--- src/rtl/volume_ctrl_if.sv ---
// Button inputs and step/display outputs shared between the volume front-end and its user.
// The master side drives the raw buttons; the slave side (volume_ctrl) drives the outputs.
interface volume_ctrl_if;
   logic       btn_loud_i;
   logic       btn_quiet_i;
   logic       up_o;
   logic       down_o;
   logic [2:0] atten_o;
   logic       busy_o;

   modport master (
      output btn_loud_i,
      output btn_quiet_i,
      input  up_o,
      input  down_o,
      input  atten_o,
      input  busy_o
   );

   modport slave (
      input  btn_loud_i,
      input  btn_quiet_i,
      output up_o,
      output down_o,
      output atten_o,
      output busy_o
   );
endinterface

--- src/rtl/volume_ctrl.sv ---
// Push-button front-end: sync, debounce, hold-to-repeat and arbitration into 1-cycle up/down steps.
// First step is registered DEBOUNCE_CYCLES+2 cycles after the raw edge; no backpressure, pulses are fire-and-forget.
module volume_ctrl #(
   parameter int DEBOUNCE_CYCLES = 1000,
   parameter int HOLD_CYCLES     = 500000,
   parameter int REPEAT_CYCLES   = 100000,
   parameter int CNT_W           = 20
) (
   input  logic         clk_i,
   input  logic         reset_i,
   volume_ctrl_if.slave bus
);

   typedef enum logic [1:0] {IDLE, DEBNC, HOLD, RPT} state_e;

   localparam logic [CNT_W-1:0] DEB_LAST  = CNT_W'(DEBOUNCE_CYCLES - 1);
   localparam logic [CNT_W-1:0] HOLD_LAST = CNT_W'(HOLD_CYCLES - 1);
   localparam logic [CNT_W-1:0] RPT_LAST  = CNT_W'(REPEAT_CYCLES - 1);

   state_e           state_q, state_d;
   logic [1:0]       loud_sync_q, loud_sync_d;
   logic [1:0]       quiet_sync_q, quiet_sync_d;
   logic             owner_q, owner_d;   // 1: quiet button owns the FSM
   logic [CNT_W-1:0] timer_q, timer_d;
   logic             up_q, up_d;
   logic             down_q, down_d;
   logic [2:0]       atten_q, atten_d;
   logic             busy_q, busy_d;

   logic             loud, quiet, own_btn, other_btn, step;
   logic [CNT_W-1:0] timer_inc;

   always_comb begin
      loud_sync_d  = {loud_sync_q[0], bus.btn_loud_i};
      quiet_sync_d = {quiet_sync_q[0], bus.btn_quiet_i};
      loud         = loud_sync_q[1];
      quiet        = quiet_sync_q[1];
      own_btn      = owner_q ? quiet : loud;
      other_btn    = owner_q ? loud : quiet;
      timer_inc    = timer_q + CNT_W'(1);

      state_d = state_q;
      owner_d = owner_q;
      timer_d = timer_q;
      step    = 1'b0;

      case (state_q)
         IDLE: begin
            if (loud ^ quiet) begin
               owner_d = quiet;
               timer_d = '0;
               state_d = DEBNC;
            end
         end
         DEBNC: begin
            if (!own_btn || other_btn) begin
               state_d = IDLE;
            end else if (timer_q == DEB_LAST) begin
               step    = 1'b1;
               timer_d = '0;
               state_d = HOLD;
            end else begin
               timer_d = timer_inc;
            end
         end
         HOLD: begin
            if (!own_btn) begin
               state_d = IDLE;
            end else if (timer_q == HOLD_LAST) begin
               step    = 1'b1;
               timer_d = '0;
               state_d = RPT;
            end else begin
               timer_d = timer_inc;
            end
         end
         RPT: begin
            if (!own_btn) begin
               state_d = IDLE;
            end else if (timer_q == RPT_LAST) begin
               step    = 1'b1;
               timer_d = '0;
            end else begin
               timer_d = timer_inc;
            end
         end
         default: state_d = IDLE;
      endcase

      // Steps at the attenuator limits are dropped so the mirror never diverges.
      up_d   = step & owner_q & (atten_q != 3'd7);
      down_d = step & ~owner_q & (atten_q != 3'd1);

      atten_d = atten_q;
      if (up_d) begin
         atten_d = atten_q + 3'd1;
      end else if (down_d) begin
         atten_d = atten_q - 3'd1;
      end

      busy_d = (state_d != IDLE);
   end

   always_ff @(posedge clk_i or posedge reset_i) begin
      if (reset_i) begin
         state_q      <= IDLE;
         loud_sync_q  <= 2'b00;
         quiet_sync_q <= 2'b00;
         owner_q      <= 1'b0;
         timer_q      <= '0;
         up_q         <= 1'b0;
         down_q       <= 1'b0;
         atten_q      <= 3'd3;
         busy_q       <= 1'b0;
      end else begin
         state_q      <= state_d;
         loud_sync_q  <= loud_sync_d;
         quiet_sync_q <= quiet_sync_d;
         owner_q      <= owner_d;
         timer_q      <= timer_d;
         up_q         <= up_d;
         down_q       <= down_d;
         atten_q      <= atten_d;
         busy_q       <= busy_d;
      end
   end

   assign bus.up_o    = up_q;
   assign bus.down_o  = down_q;
   assign bus.atten_o = atten_q;
   assign bus.busy_o  = busy_q;

endmodule

--- src/flat_wrapper.sv ---
// flat-port wrapper written by rule: the top's interface ports become plain ports
module volume_ctrl_flat 
#(
   parameter int DEBOUNCE_CYCLES = 1000,
   parameter int HOLD_CYCLES     = 500000,
   parameter int REPEAT_CYCLES   = 100000,
   parameter int CNT_W           = 20
)
  (clk_i, reset_i, bus_btn_loud_i, bus_btn_quiet_i, bus_up_o, bus_down_o, bus_atten_o, bus_busy_o);
  volume_ctrl_if bus_i ();
  input  logic clk_i;
  input  logic reset_i;
  input wire logic [$bits(bus_i.btn_loud_i)-1:0] bus_btn_loud_i;
  input wire logic [$bits(bus_i.btn_quiet_i)-1:0] bus_btn_quiet_i;
  output wire logic [$bits(bus_i.up_o)-1:0] bus_up_o;
  output wire logic [$bits(bus_i.down_o)-1:0] bus_down_o;
  output wire logic [$bits(bus_i.atten_o)-1:0] bus_atten_o;
  output wire logic [$bits(bus_i.busy_o)-1:0] bus_busy_o;
  assign bus_i.btn_loud_i = bus_btn_loud_i;
  assign bus_i.btn_quiet_i = bus_btn_quiet_i;
  assign bus_up_o = bus_i.up_o;
  assign bus_down_o = bus_i.down_o;
  assign bus_atten_o = bus_i.atten_o;
  assign bus_busy_o = bus_i.busy_o;
  volume_ctrl #(.DEBOUNCE_CYCLES(DEBOUNCE_CYCLES), .HOLD_CYCLES(HOLD_CYCLES), .REPEAT_CYCLES(REPEAT_CYCLES), .CNT_W(CNT_W)) u_core (.clk_i(clk_i), .reset_i(reset_i), .bus(bus_i));
endmodule
--- config.mk ---
export PLATFORM = ihp-sg13g2
export DESIGN_NAME = volume_ctrl_flat
export DESIGN_NICKNAME = d
export VERILOG_FILES = /design/src/rtl/volume_ctrl_if.sv /design/src/rtl/volume_ctrl.sv /design/src/flat_wrapper.sv
export SDC_FILE = /design/constraint.sdc
export NUM_CORES = 1
export LEC_CHECK = 0
export ABC_AREA = 0
export BUFFER_PORTS_ARGS = -buffer_cell sg13g2_buf_2
export CORE_MARGIN = 17
export CORE_UTILIZATION = 40
export CTS_CLUSTER_SIZE = 4
export DETAILED_ROUTE_END_ITERATION = 8
export PLACE_DENSITY = 0.62
export SLEW_MARGIN = 20
export SYNTH_ARGS = -nofsm -noshare
export SYNTH_HDL_FRONTEND = slang
export SYNTH_SLANG_ARGS = --single-unit
--- constraint.sdc ---
create_clock -name clk_i -period 3.65 [get_ports clk_i]
set_input_delay 0.365 -clock clk_i [delete_from_list [all_inputs] [get_ports clk_i]]
set_output_delay 0.365 -clock clk_i [all_outputs]
set_load 0.05 [all_outputs]
==> Word level (Yosys, flattened, before mapping) <==
Cells that the tools add are included.
{ "word_totals": {"register_bits": 33, "inputBits": 4, "output_inout_bits": 6} }
{ "classes": {"addsub": 3, "eq_ne": 12, "mux": 26, "bitwise_logic": 6, "n_reduce_logical": 7} }
{ "op_table": {"columns": ["operator", "n"], "rows": [
  ["20-bit 2-to-1 mux", 7],
  ["20-bit one-hot mux with 4 select lines", 1],
  ["20-bit by 1-bit adder with 20-bit output, second input constant", 1],
  ["20-bit by 10-bit equality test with 1-bit output, second input constant", 1],
  ["20-bit by 17-bit equality test with 1-bit output, second input constant", 1],
  ["20-bit by 19-bit equality test with 1-bit output, second input constant", 1],
  ["2-bit 2-to-1 mux", 6],
  ["1-bit 2-to-1 mux", 8],
  ["2-bit one-hot mux with 4 select lines", 1],
  ["3-bit 2-to-1 mux", 2],
  ["2-bit by 1-bit inequality test with 1-bit output, second input constant", 3],
  ["1-bit bitwise AND", 4],
  ["2-bit equality test, second input constant", 2],
  ["4-bit AND reduction", 1],
  ["2-bit nonzero test", 2],
  ["3-bit by 1-bit adder with 3-bit output, second input constant", 1],
  ["3-bit by 1-bit inequality test with 1-bit output, second input constant", 1],
  ["3-bit inequality test, second input constant", 1],
  ["1-bit one-hot mux with 3 select lines", 1],
  ["3-bit by 1-bit subtractor with 3-bit output, second input constant", 1],
  ["2-bit by 1-bit equality test with 1-bit output, second input constant", 1],
  ["2-bit zero test", 1],
  ["2-bit inequality test, second input constant", 1],
  ["2-bit AND reduction", 1],
  ["4 further kinds", 4]
]} }

==> Depth between registers and ports, before layout <==
Gate-level depths: netlist (run 1).
{ "logic_depth": {"ltp_word": 9, "depth_mapped": 10, "ltp_nobuf": 7} }

==> Worst setup path before layout (run 1) <==
OpenSTA, ideal clock, no wires.
{ "synth_timing": {"path_type": "reg2reg", "startpoint": "register u_core.timer_q[5]", "endpoint": "register u_core.timer_q[19]", "setup_ps": 121, "arrival_time_ps": 1171, "t_required_ps": 3529, "path_slack_ps": 2358, "path_stages_with_launch": 8, "period_less_slack_ps": 1292, "path_cell_list": "dfrbpq_1 > and4_1 > buf_8 > nand4_1 > nor4_2 > nand3_1 > xor2_1 > nor2_1"} }
{ "synth_via": {"elab_chain_cells": 4} }
{ "synth_lines": {"columns": ["item", "line", "text"], "rows": [
  ["from (decl)", "volume_ctrl.sv:24", "logic [CNT_W-1:0] timer_q, timer_d;"],
  ["from (signal assigned)", "volume_ctrl.sv:120", "timer_q <= timer_d;"],
  ["20-bit by 1-bit adder with 20-bit output (tied with other cells)", "volume_ctrl.sv:40", "timer_inc = timer_q + CNT_W'(1);"],
  ["20-bit 2-to-1 mux, on equally long branches", "volume_ctrl.sv:80, volume_ctrl.sv:58, volume_ctrl.sv:69", null],
  ["20-bit 2-to-1 mux, on equally long branches", "volume_ctrl.sv:78, volume_ctrl.sv:56, volume_ctrl.sv:67", null],
  ["20-bit one-hot mux with 4 select lines *", "volume_ctrl.sv:47", "case (state_q)"]
]} }
Every way passes the cells marked *; elsewhere a longest branch is shown, timed or not. The select of a mux whose other input is x is not followed.
A chain may end at the register's enable or synchronous reset.

==> Worst setup path after layout (run 1) <==
{ "layout_timing": {"startpoint": "register u_core.loud_sync_q[1]", "endpoint": "register u_core.timer_q[11]"} }
{ "layout_via": {"elab_chain_cells": 5} }
{ "layout_lines": {"columns": ["item", "line", "text"], "rows": [
  ["from (decl)", "volume_ctrl.sv:21", "logic [1:0] loud_sync_q, loud_sync_d;"],
  ["from (signal assigned)", "volume_ctrl.sv:117", "loud_sync_q <= loud_sync_d;"],
  ["1-bit 2-to-1 mux", "volume_ctrl.sv:38", "own_btn = owner_q ? quiet : loud;"],
  ["1-bit zero test", "volume_ctrl.sv:56", "if (!own_btn || other_btn) begin"],
  ["1-bit logical OR", "volume_ctrl.sv:56", null],
  ["2-bit inequality test (no line)", null, null],
  ["4-bit AND reduction (no line) *", null, null]
]} }
Every way passes the cells marked *; elsewhere a longest branch is shown, timed or not.

==> results of run 1 <==
layer usage:
| layer | vias up | GRT usage [%] | wire, um |
|---|---|---|---|
| Metal5 | - | 0 | 0 |
| Metal4 | 0 | 0.0275 | 86 |
| Metal3 | 19 | 8.20 | 2860 |
| Metal2 | 825 | 15.1 | 3580 |
| Metal1 | 967 | - | - |
worst min-delay path by stage:
stage | to
floorplan | u_core.loud_sync_q[1]
global placement | u_core.quiet_sync_q[1]
detailed placement | u_core.quiet_sync_q[1]
CTS | u_core.quiet_sync_q[1]
global route | u_core.loud_sync_q[0]
finish | u_core.quiet_sync_q[1]
cells by family (layout without fill, tap and decap cells):
logic type                after synthesis  count (layout)  share of synthesized area (%)
and+or+nand+nor                       136             136                           35.1
DFF                                    33              33                           43.1
muxes                                   3               3                           1.45
xor gates and xnor gates                8               8                           3.10
buffers and inverters                  22              52                           5.18
AOI/OAI and AO/OA                      45              45                           12.0
synth_stat cells, drive strengths merged:
cell    instances
a21o            6
xor2            4
and2            9
nor2b           7
or3             2
mux2            3
and3            2
a21oi          11
or4             7
nor3           13
a221oi          1
buf            13
xnor2           4
a22oi           5
inv             9
nand2b          7
nand4          10
or2             4
nand3b          3
nor2           17
and4            4
nand2          24
nor4           10
dfrbpq         33
o21ai          22
nand3          17
state kept, by name, summed over array words and instances, names as in the netlist:
register	cells
u_core.owner_q	1
u_core.bus.up_o	1
u_core.bus.down_o	1
u_core.state_q	2
u_core.quiet_sync_q	2
u_core.bus.atten_o	3
u_core.loud_sync_q	2
u_core.bus.busy_o	1
u_core.timer_q	20
area by class of cell:
class | instances | area [um2]
fillers | 566 | 5130
inverters | 9 | 49.0
repair buffers | 27 | 212
flip-flops and latches | 33 | 1620
clock inverters | 7 | 38.1
clock buffers | 9 | 131
multi-input cells | 192 | 1940
critical path: stages, from the launching register on:
cell	delay, ns
dfrbpq_1	0.18
buf_1	0.14
nand2b_1	0.10
a21o_1	0.10
nand3_1	0.29
inv_1	0.10
buf_1	0.18
buf_1	0.17
nand4_1	0.15
xor2_1	0.13
nor2_1	0.08
placed cells by master (no fill, tap or decap), types with 4 or more instances in the layout:
master	instances
a21o_1	6
a21oi_1	10
a22oi_1	5
and2_1	9
buf_1	18
buf_2	9
buf_4	9
dfrbpq_1	33
inv_1	16
nand2_1	24
nand2b_1	7
nand3_1	17
nand4_1	10
nor2_1	17
nor2b_1	7
nor3_1	12
nor4_1	8
o21ai_1	22
or2_1	4
or4_1	5
xnor2_1	4
xor2_1	4
where the power goes:
| group | total [W] | internal [W] | switching (W) |
|---|---|---|---|
| Sequential | 0.000508 | 0.000500 | 0.00000774 |
| Clock | 0.000184 | 0.0000958 | 0.0000883 |
| Combinational | 0.0000632 | 0.0000196 | 0.0000436 |
| Total | 0.000756 | 0.000616 | 0.000140 |
through the flow:
stage / std cells / util (%) / instance area (um2) / setup slack [ns] / total power, W
4_1_cts: 277 / 43.7 / 3980 / 1.94 / 0.000762
3_5_place_dp: 261 / 41.8 / 3810 / 1.95 / 0.000577
5_1_grt: 277 / 43.7 / 3980 / 1.77 / 0.000789
3_3_place_gp: 261 / 41.8 / 3810 / 1.97 / 0.000577
2_1_floorplan: 247 / - / 3750 / 2.36 / 0.000564
6_report: 277 / 43.7 / 3980 / 1.92 / 0.000756
==> results.py, run 1 <==
metrics = {
    "power": {
        "p_leak_nw": 334,
        "pwr_density_cell_nw_per_um2": 190,
        "vdd_drop_max_uv": 1870,
    },
    "floorplanning": {
        "start_util_pct": 41.1,
        "die_area_um2": 17100,
        "num_tap_cells": 0,
        "row_count": 25,
        "io_pins": 10,
        "die_w_um": 131,
        "design.core.area_um2": 9120,
        "die_y_um": 131,
    },
    "timing": {
        "slew_headroom_pct": 86.3,
        "setup_violations": 0,
        "setup-tns-final_ns": 0,
        "skew_ns": 0.00490,
        "drv_fanout": 0,
        "fmax_ghz": 0.578,
        "tightest_slew_ns": 0.343,
        "maxSlewViolCount": 0,
        "rsz0062_at_grt": "false",
        "final.period_utilization_pct": 47.4,
        "fin_hold_ws_ns": 0.195,
        "hold_violations": 0,
        "layout_min_cycle_time_ns": 1.73,
    },
    "worst_setup_path": {
        "r2r_slack_ns": 1.92,
        "start_kind": "register",
        "cp_data_required_time_ns": 3.75,
        "endpoint_kind": "register",
        "reg2regPathDepth": 10,
        "arrival_ns": 1.83,
        "endpoint": "u_core.timer_q[11]",
        "path_max_fanout": 8,
        "path_class": "reg -> reg",
        "crit_start": "u_core.loud_sync_q[1]",
        "r2r-start": "u_core.loud_sync_q[1]",
        "rr_endpoint": "u_core.timer_q[11]",
    },
    "logic_synthesis": {
        "postSynthAreaPerCell_um2": 15.2,
        "synth_seq_cells": 33,
        "synth_top_area_share_pct": 43.1,
        "syn_inst": 247,
        "synth_area_um2": 3750,
        "synth.area.top_cells": "dfrbpq_1 43%, o21ai_1 5.3%, nand2_1 4.6%",
        "synth.yosys.seq_area_share_pct": 43.1,
        "yosysTopAreaCell": "dfrbpq_1",
        "ys_warn_count": 1,
        "ys_types": 34,
        "synth_fp_nets": 251,
    },
    "cts": {
        "clock_latency_ns": 0.23,
        "htreeDepth": 3,
        "clkSlewWorstSetupHoldPaths_ns": 0.04,
        "clock_sinks": 33,
        "cts_tree": "done",
        "hold_buffers": 0,
        "cts-root-buf": "buf_4",
        "clockBufferDepth": 2,
        "cts-buffers-inserted": 9,
        "postCtsSetupRepairBufs": 0,
        "postCtsResizedCells": 0,
    },
    "worst_hold_path": {
        "min_path_cells": 0,
        "min-delay-start": "u_core.quiet_sync_q[0]",
        "hold_class": "reg -> reg",
    },
    "routing": {
        "via_count": 1811,
        "vias_per_cell": 6.54,
        "drtAntennaViolNets": 0,
        "wl_per_cell_um": 23.5,
        "drtPass1Iterations": 4,
        "wl_mm": 6.52,
        "drt-initial-drc-count": 131,
        "drc": 0,
    },
    "placed_design": {
        "io_buffers": 9,
        "place.gp.congestion": 0.460,
        "dp.final_hpwl_mm": 4.83,
    },
    "cells_and_area": {
        "drive_above_1_share_pct": 9.03,
        "final_nets": 276,
        "area_delta_synth_final_pct": 6.30,
        "insertedDiodeCount": 0,
    },
    "run": {
        "cap_violations": 0,
    },
    "grt": {
        "grt_antenna_before_repair": 0,
        "grt_pass1_wl_mm": 10.8,
        "grt_overflow": 0,
        "grt_max_degree": 9,
        "first_global_vias": 1789,
        "track_usage_pct": 5.60,
    },
    "outcome": {
        "status": "completed",
    },
}
(Power assumes the default switching activity.)
==> run 2: changes to the inputs <==
==> constraint.sdc (replaced) <==
create_clock -name clk_i -period 1.6 [get_ports clk_i]
set_input_delay 0.16 -clock clk_i [delete_from_list [all_inputs] [get_ports clk_i]]
set_output_delay 0.16 -clock clk_i [all_outputs]
set_load 0.05 [all_outputs]
==> run 2 against run 1 <==
Utilization grew 0.92 points. Final cell count grew 3.2%. Sequential share of layout area shrank 0.83 points. Power grew 130%. Hold slack gained 0.00093 ns. Clock skew is essentially flat. Clock power grew 130%. Combinational power grew 140%. Critical path depth shrank 4. Setup slack lost 1.8 ns. Critical endpoint is now u_core.timer_q[16].
==> results.py, run 2 (synthesized netlist as in run 1, its figures left out) <==
metrics = {
    "worst_setup_path": {
        "cp_data_required_time_ns": 1.71,
        "arrival_ns": 1.55,
        "rr_endpoint": "u_core.timer_q[16]",
        "r2r_slack_ns": 0.16,
        "path_max_fanout": 7,
        "endpoint_kind": "register",
        "reg2regPathDepth": 6,
        "start_kind": "register",
        "path_class": "reg -> reg",
        "r2r-start": "u_core.timer_q[1]",
    },
    "worst_hold_path": {
        "hold_end": "u_core.loud_sync_q[1]",
        "min-delay-start": "u_core.loud_sync_q[0]",
        "min_path_cells": 0,
        "hold_class": "reg -> reg",
    },
    "placed_design": {
        "io_buffers": 9,
        "place.gp.congestion": 0.453,
        "dp.final_hpwl_mm": 5.04,
    },
    "floorplanning": {
        "num_tap_cells": 0,
        "row_count": 25,
        "die_area_um2": 17100,
        "design.core.area_um2": 9120,
        "die_w_um": 131,
        "io_pins": 10,
        "start_util_pct": 41.1,
        "die_y_um": 131,
    },
    "timing": {
        "hold_violations": 0,
        "fin_hold_ws_ns": 0.195,
        "final.period_utilization_pct": 90.2,
        "setup_violations": 0,
        "fmax_ghz": 0.693,
        "slew_headroom_pct": 89.8,
        "maxSlewViolCount": 0,
        "tightest_slew_ns": 0.255,
        "skew_ns": 0.00515,
        "drv_fanout": 0,
        "layout_min_cycle_time_ns": 1.44,
        "rsz0062_at_grt": "false",
        "setup-tns-final_ns": 0,
    },
    "cells_and_area": {
        "area_delta_synth_final_pct": 8.52,
        "largest_reg_flops": 20,
        "layout_commonest_cell": "dfrbpq_1",
        "layout_common_cells": "33 x dfrbpq_1, 25 x buf_1, 24 x nand2_1",
        "insertedDiodeCount": 0,
        "regMostFlops": "u_core.timer_q",
        "final_nets": 285,
        "drive_above_1_share_pct": 8.74,
    },
    "cts": {
        "clockBufferDepth": 2,
        "cts-buffers-inserted": 9,
        "clock_latency_ns": 0.22,
        "postCtsSetupRepairBufs": 0,
        "cts-root-buf": "buf_4",
        "cts_tree": "done",
        "postCtsResizedCells": 0,
        "clkSlewWorstSetupHoldPaths_ns": 0.04,
        "htreeDepth": 3,
        "clock_sinks": 33,
        "hold_buffers": 0,
    },
    "grt": {
        "grt_pass1_wl_mm": 11.1,
        "grt_antenna_before_repair": 0,
        "track_usage_pct": 5.65,
        "first_global_vias": 1873,
        "grt_overflow": 0,
        "grt_max_degree": 9,
    },
    "routing": {
        "drtPass1Iterations": 4,
        "drtAntennaViolNets": 0,
        "vias_per_cell": 6.73,
        "drt-initial-drc-count": 176,
        "via_count": 1924,
        "wl_metal4_um": 232,
        "wl_metal3_mm": 2.96,
        "wl_mm": 6.71,
        "wl_per_cell_um": 23.5,
        "drc": 0,
        "metal2_length_mm": 3.52,
    },
    "run": {
        "cap_violations": 0,
    },
    "power": {
        "pwr_density_cell_nw_per_um2": 428,
        "p_leak_nw": 324,
        "vdd_drop_max_uv": 3390,
    },
    "outcome": {
        "status": "completed",
    },
}
## run 2: area by class of cell
class                   count  area [um2]
clock inverters             7        38.1
inverters                   9        49.0
multi-input cells         192        1940
clock buffers               9         131
flip-flops and latches     33        1620
repair buffers             36         296
fillers                   595        5050
## run 2: power by group
part           switching, W  internal, W
sequential        0.0000178      0.00114
combinational      0.000104    0.0000498
clock              0.000207     0.000219
total              0.000328      0.00141
## run 2: worst max path at each step
| stage | from | to | slack (ns) | cells past startpoint |
|---|---|---|---|---|
| 3_5_place_dp | u_core.timer_q[1] | u_core.timer_q[16] | 0.21 | 6 |
| 3_3_place_gp | u_core.timer_q[1] | u_core.timer_q[16] | 0.19 | 6 |
| 2_1_floorplan | u_core.timer_q[5] | u_core.timer_q[19] | 0.31 | 7 |
| 5_1_grt | u_core.timer_q[0] | u_core.bus.atten_o[2] | 0.03 | 7 |
| 6_report | u_core.timer_q[1] | u_core.timer_q[16] | 0.16 | 6 |
| 4_1_cts | u_core.timer_q[1] | u_core.timer_q[16] | 0.18 | 6 |
## run 2: stage by stage
step                setup slack [ns]  total power, W  utilization (%)  instance area [um2]  std cells
global route                  0.0335         0.00181             44.6                 4070        286
finish                         0.157         0.00174             44.6                 4070        286
CTS                            0.183         0.00175             44.2                 4030        284
global placement               0.195         0.00132             42.4                 3860        268
floorplan                      0.308         0.00129                -                 3750        247
detailed placement             0.211         0.00132             42.4                 3860        268
## run 2: routing by layer
metal   vias up  track usage (%)  part of all wire (%)
Metal5        -                0                     0
Metal4        0                0                   3.5
Metal3       53             8.55                    44
Metal2      889             14.9                    52
Metal1      982                -                     -
## run 2: worst max-delay path, stage by stage (launching register included)
cell and delay, ns:
dfrbpq_1 0.24, and4_1 0.26, and2_1 0.20, buf_1 0.19
nand2_1 0.12, nor4_1 0.18, mux2_1 0.13
==> run 3: changes to the inputs <==
--- a/config.mk
+++ b/config.mk
@@ -12,6 +12,7 @@
 export CTS_CLUSTER_SIZE = 4
 export DETAILED_ROUTE_END_ITERATION = 8
 export PLACE_DENSITY = 0.62
+export SETUP_SLACK_MARGIN = 0.3
 export SLEW_MARGIN = 20
 export SYNTH_ARGS = -nofsm -noshare
 export SYNTH_HDL_FRONTEND = slang
==> run 3 against run 2 <==
Hold slack about the same. Power up 2.7%. Non-clock buffer count up 42. Global-route usage up 0.15 points. Critical endpoint is now u_core.timer_q[9]. Highest routed layer is now Metal5. Utilization up 5.6 points. Sequential cell count unchanged. Clock skew down 0.00053 ns. Sequential power about the same. Cell area up 13%.
==> results.py, run 3 (synthesized netlist as in run 1, its figures left out) <==
metrics = {
    "placed_design": {
        "dp.final_hpwl_mm": 5.04,
        "dpl.cell_count": 268,
        "io_buffers": 9,
        "place_ws_ns": 0.211,
        "place.gp.congestion": 0.453,
    },
    "worst_setup_path": {
        "arrival_ns": 1.40,
        "crit_chain": "nand2_2 > or4_1 > or4_1 > a21oi_2 > buf_1 > o21ai_1 > and2_1",
        "crit_path_top_delay_cell": "or4_1",
        "start_kind": "register",
        "cpPeakStageDelay_ns": 0.24,
        "endpoint_kind": "register",
        "cp_data_required_time_ns": 1.71,
        "cpMostUsedCell": "or4_1",
        "path_max_fanout": 7,
        "path_class": "reg -> reg",
    },
    "timing": {
        "fmax_ghz": 0.772,
        "hold_violations": 0,
        "maxSlewViolCount": 0,
        "layout_min_cycle_time_ns": 1.30,
        "setup_violations": 0,
        "rsz0062_at_grt": "true",
        "slew_headroom_pct": 89.4,
        "setup-tns-final_ns": 0,
        "skew_ns": 0.00462,
        "final.period_utilization_pct": 80.9,
        "setup_ws_ns": 0.305,
        "drv_fanout": 0,
        "tightest_slew_ns": 0.266,
    },
    "cells_and_area": {
        "largest_reg_flops": 20,
        "fin_util_pct": 50.2,
        "n_fill_cell": 565,
        "insertedDiodeCount": 0,
        "drive_above_1_share_pct": 24.1,
        "area_delta_synth_final_pct": 22.2,
        "layout_common_cells": "52 x buf_1, 22 x o21ai_1, 20 x buf_2",
        "layout_commonest_cell": "buf_1",
        "regMostFlops": "u_core.timer_q",
        "final_nets": 327,
        "final_cells": 328,
        "regArea_um2": 1650,
        "multi_input_area_um2": 2040,
    },
    "grt": {
        "grt_pass1_wl_mm": 11.4,
        "grt.metal2_usage_pct": 15.3,
        "grt_use_metal3_pct": 8.63,
        "track_usage_pct": 5.80,
        "grt-busiest-layer": "Metal2",
        "grt_overflow": 0,
        "grt_max_degree": 9,
        "first_global_vias": 1903,
        "metal4_usage_pct": 0.137,
        "grt_antenna_before_repair": 0,
    },
    "floorplanning": {
        "start_util_pct": 41.1,
        "die_area_um2": 17100,
        "io_pins": 10,
        "design.core.area_um2": 9120,
        "num_tap_cells": 0,
        "die_y_um": 131,
        "die_w_um": 131,
        "row_count": 25,
    },
    "routing": {
        "vias_per_cell": 6.60,
        "drtAntennaViolNets": 0,
        "drt-initial-drc-count": 197,
        "drtPass1Iterations": 4,
        "drc": 0,
        "wl_mm": 7.68,
        "wl_per_cell_um": 23.4,
        "via_count": 2164,
    },
    "cts": {
        "cts-buffers-inserted": 9,
        "clock_sinks": 33,
        "clock_latency_ns": 0.22,
        "cts-root-buf": "buf_4",
        "htreeDepth": 3,
        "cts_tree": "done",
        "clkSlewWorstSetupHoldPaths_ns": 0.04,
        "clockBufferDepth": 2,
    },
    "worst_hold_path": {
        "hold_class": "reg -> reg",
    },
    "outcome": {
        "status": "completed",
    },
    "power": {
        "pwr_density_cell_nw_per_um2": 390,
        "p_leak_nw": 299,
        "vdd_drop_max_uv": 4400,
    },
    "run": {
        "cap_violations": 0,
    },
}
[run 3: layer usage]
metal | up-vias | wire, um
Metal5 | - | 23
Metal1 | 1069 | -
Metal2 | 993 | 3950
Metal3 | 100 | 3160
Metal4 | 2 | 552
[run 3: area by class of cell]
class                      instances  area share (%)
multi-input combinational        192            44.6
sequential                        33            36.1
timing repair buffer              78            14.6
clock inverter                     7           0.832
inverter                           9            1.11
clock buffer                       9            2.85
[run 3: worst paths after layout]
| check | endpoint | slack (ns) | from | cells past startpoint |
|---|---|---|---|---|
| max reg2reg | u_core.timer_q[9] | 0.30 | u_core.timer_q[6] | 7 |
| max in group asynchronous | u_core.bus.atten_o[2] | 0.95 | reset_i | 4 |
| max | u_core.timer_q[9] | 0.30 | u_core.timer_q[6] | 7 |
| min | u_core.loud_sync_q[1] | 0.20 | u_core.loud_sync_q[0] | 0 |
| min in group asynchronous | u_core.timer_q[1] | 0.22 | reset_i | 2 |
| min reg2reg | u_core.loud_sync_q[1] | 0.20 | u_core.loud_sync_q[0] | 0 |
[run 3: report_power, final]
| group | switching (W) | internal [W] | total [W] |
|---|---|---|---|
| Clock | 0.000206 | 0.000219 | 0.000425 |
| Combinational | 0.000115 | 0.0000781 | 0.000193 |
| Sequential | 0.0000190 | 0.00115 | 0.00117 |
[run 3: what timing repair did]
| item | in CTS | in global routing |
|---|---|---|
| setup buffers | 7 | 35 |
| hold buffers | 0 | 2 |
| pin swaps | 6 | 26 |
| resized for setup | 20 | 34 |
| endpoints found under the hold margin | 0 | 2 |
| endpoints found under the setup margin | 19 | 21 |
[run 3: critical path: cells and delay by family (launching register included)]
kind	cells	cell delay (ns)
buf+inv	1	0.12
compound gates	2	0.23
simple gates	4	0.61
flops	1	0.22
[run 3: stage by stage]
stage                     power (W)  hold WS (ns)  area (um2)
after global placement      0.00132         0.184        3860
after floorplan             0.00129         0.184        3750
after detailed placement    0.00132         0.185        3860
after global routing        0.00186         0.203        4580
after CTS                   0.00176        0.0108        4150
final                       0.00179         0.196        4580
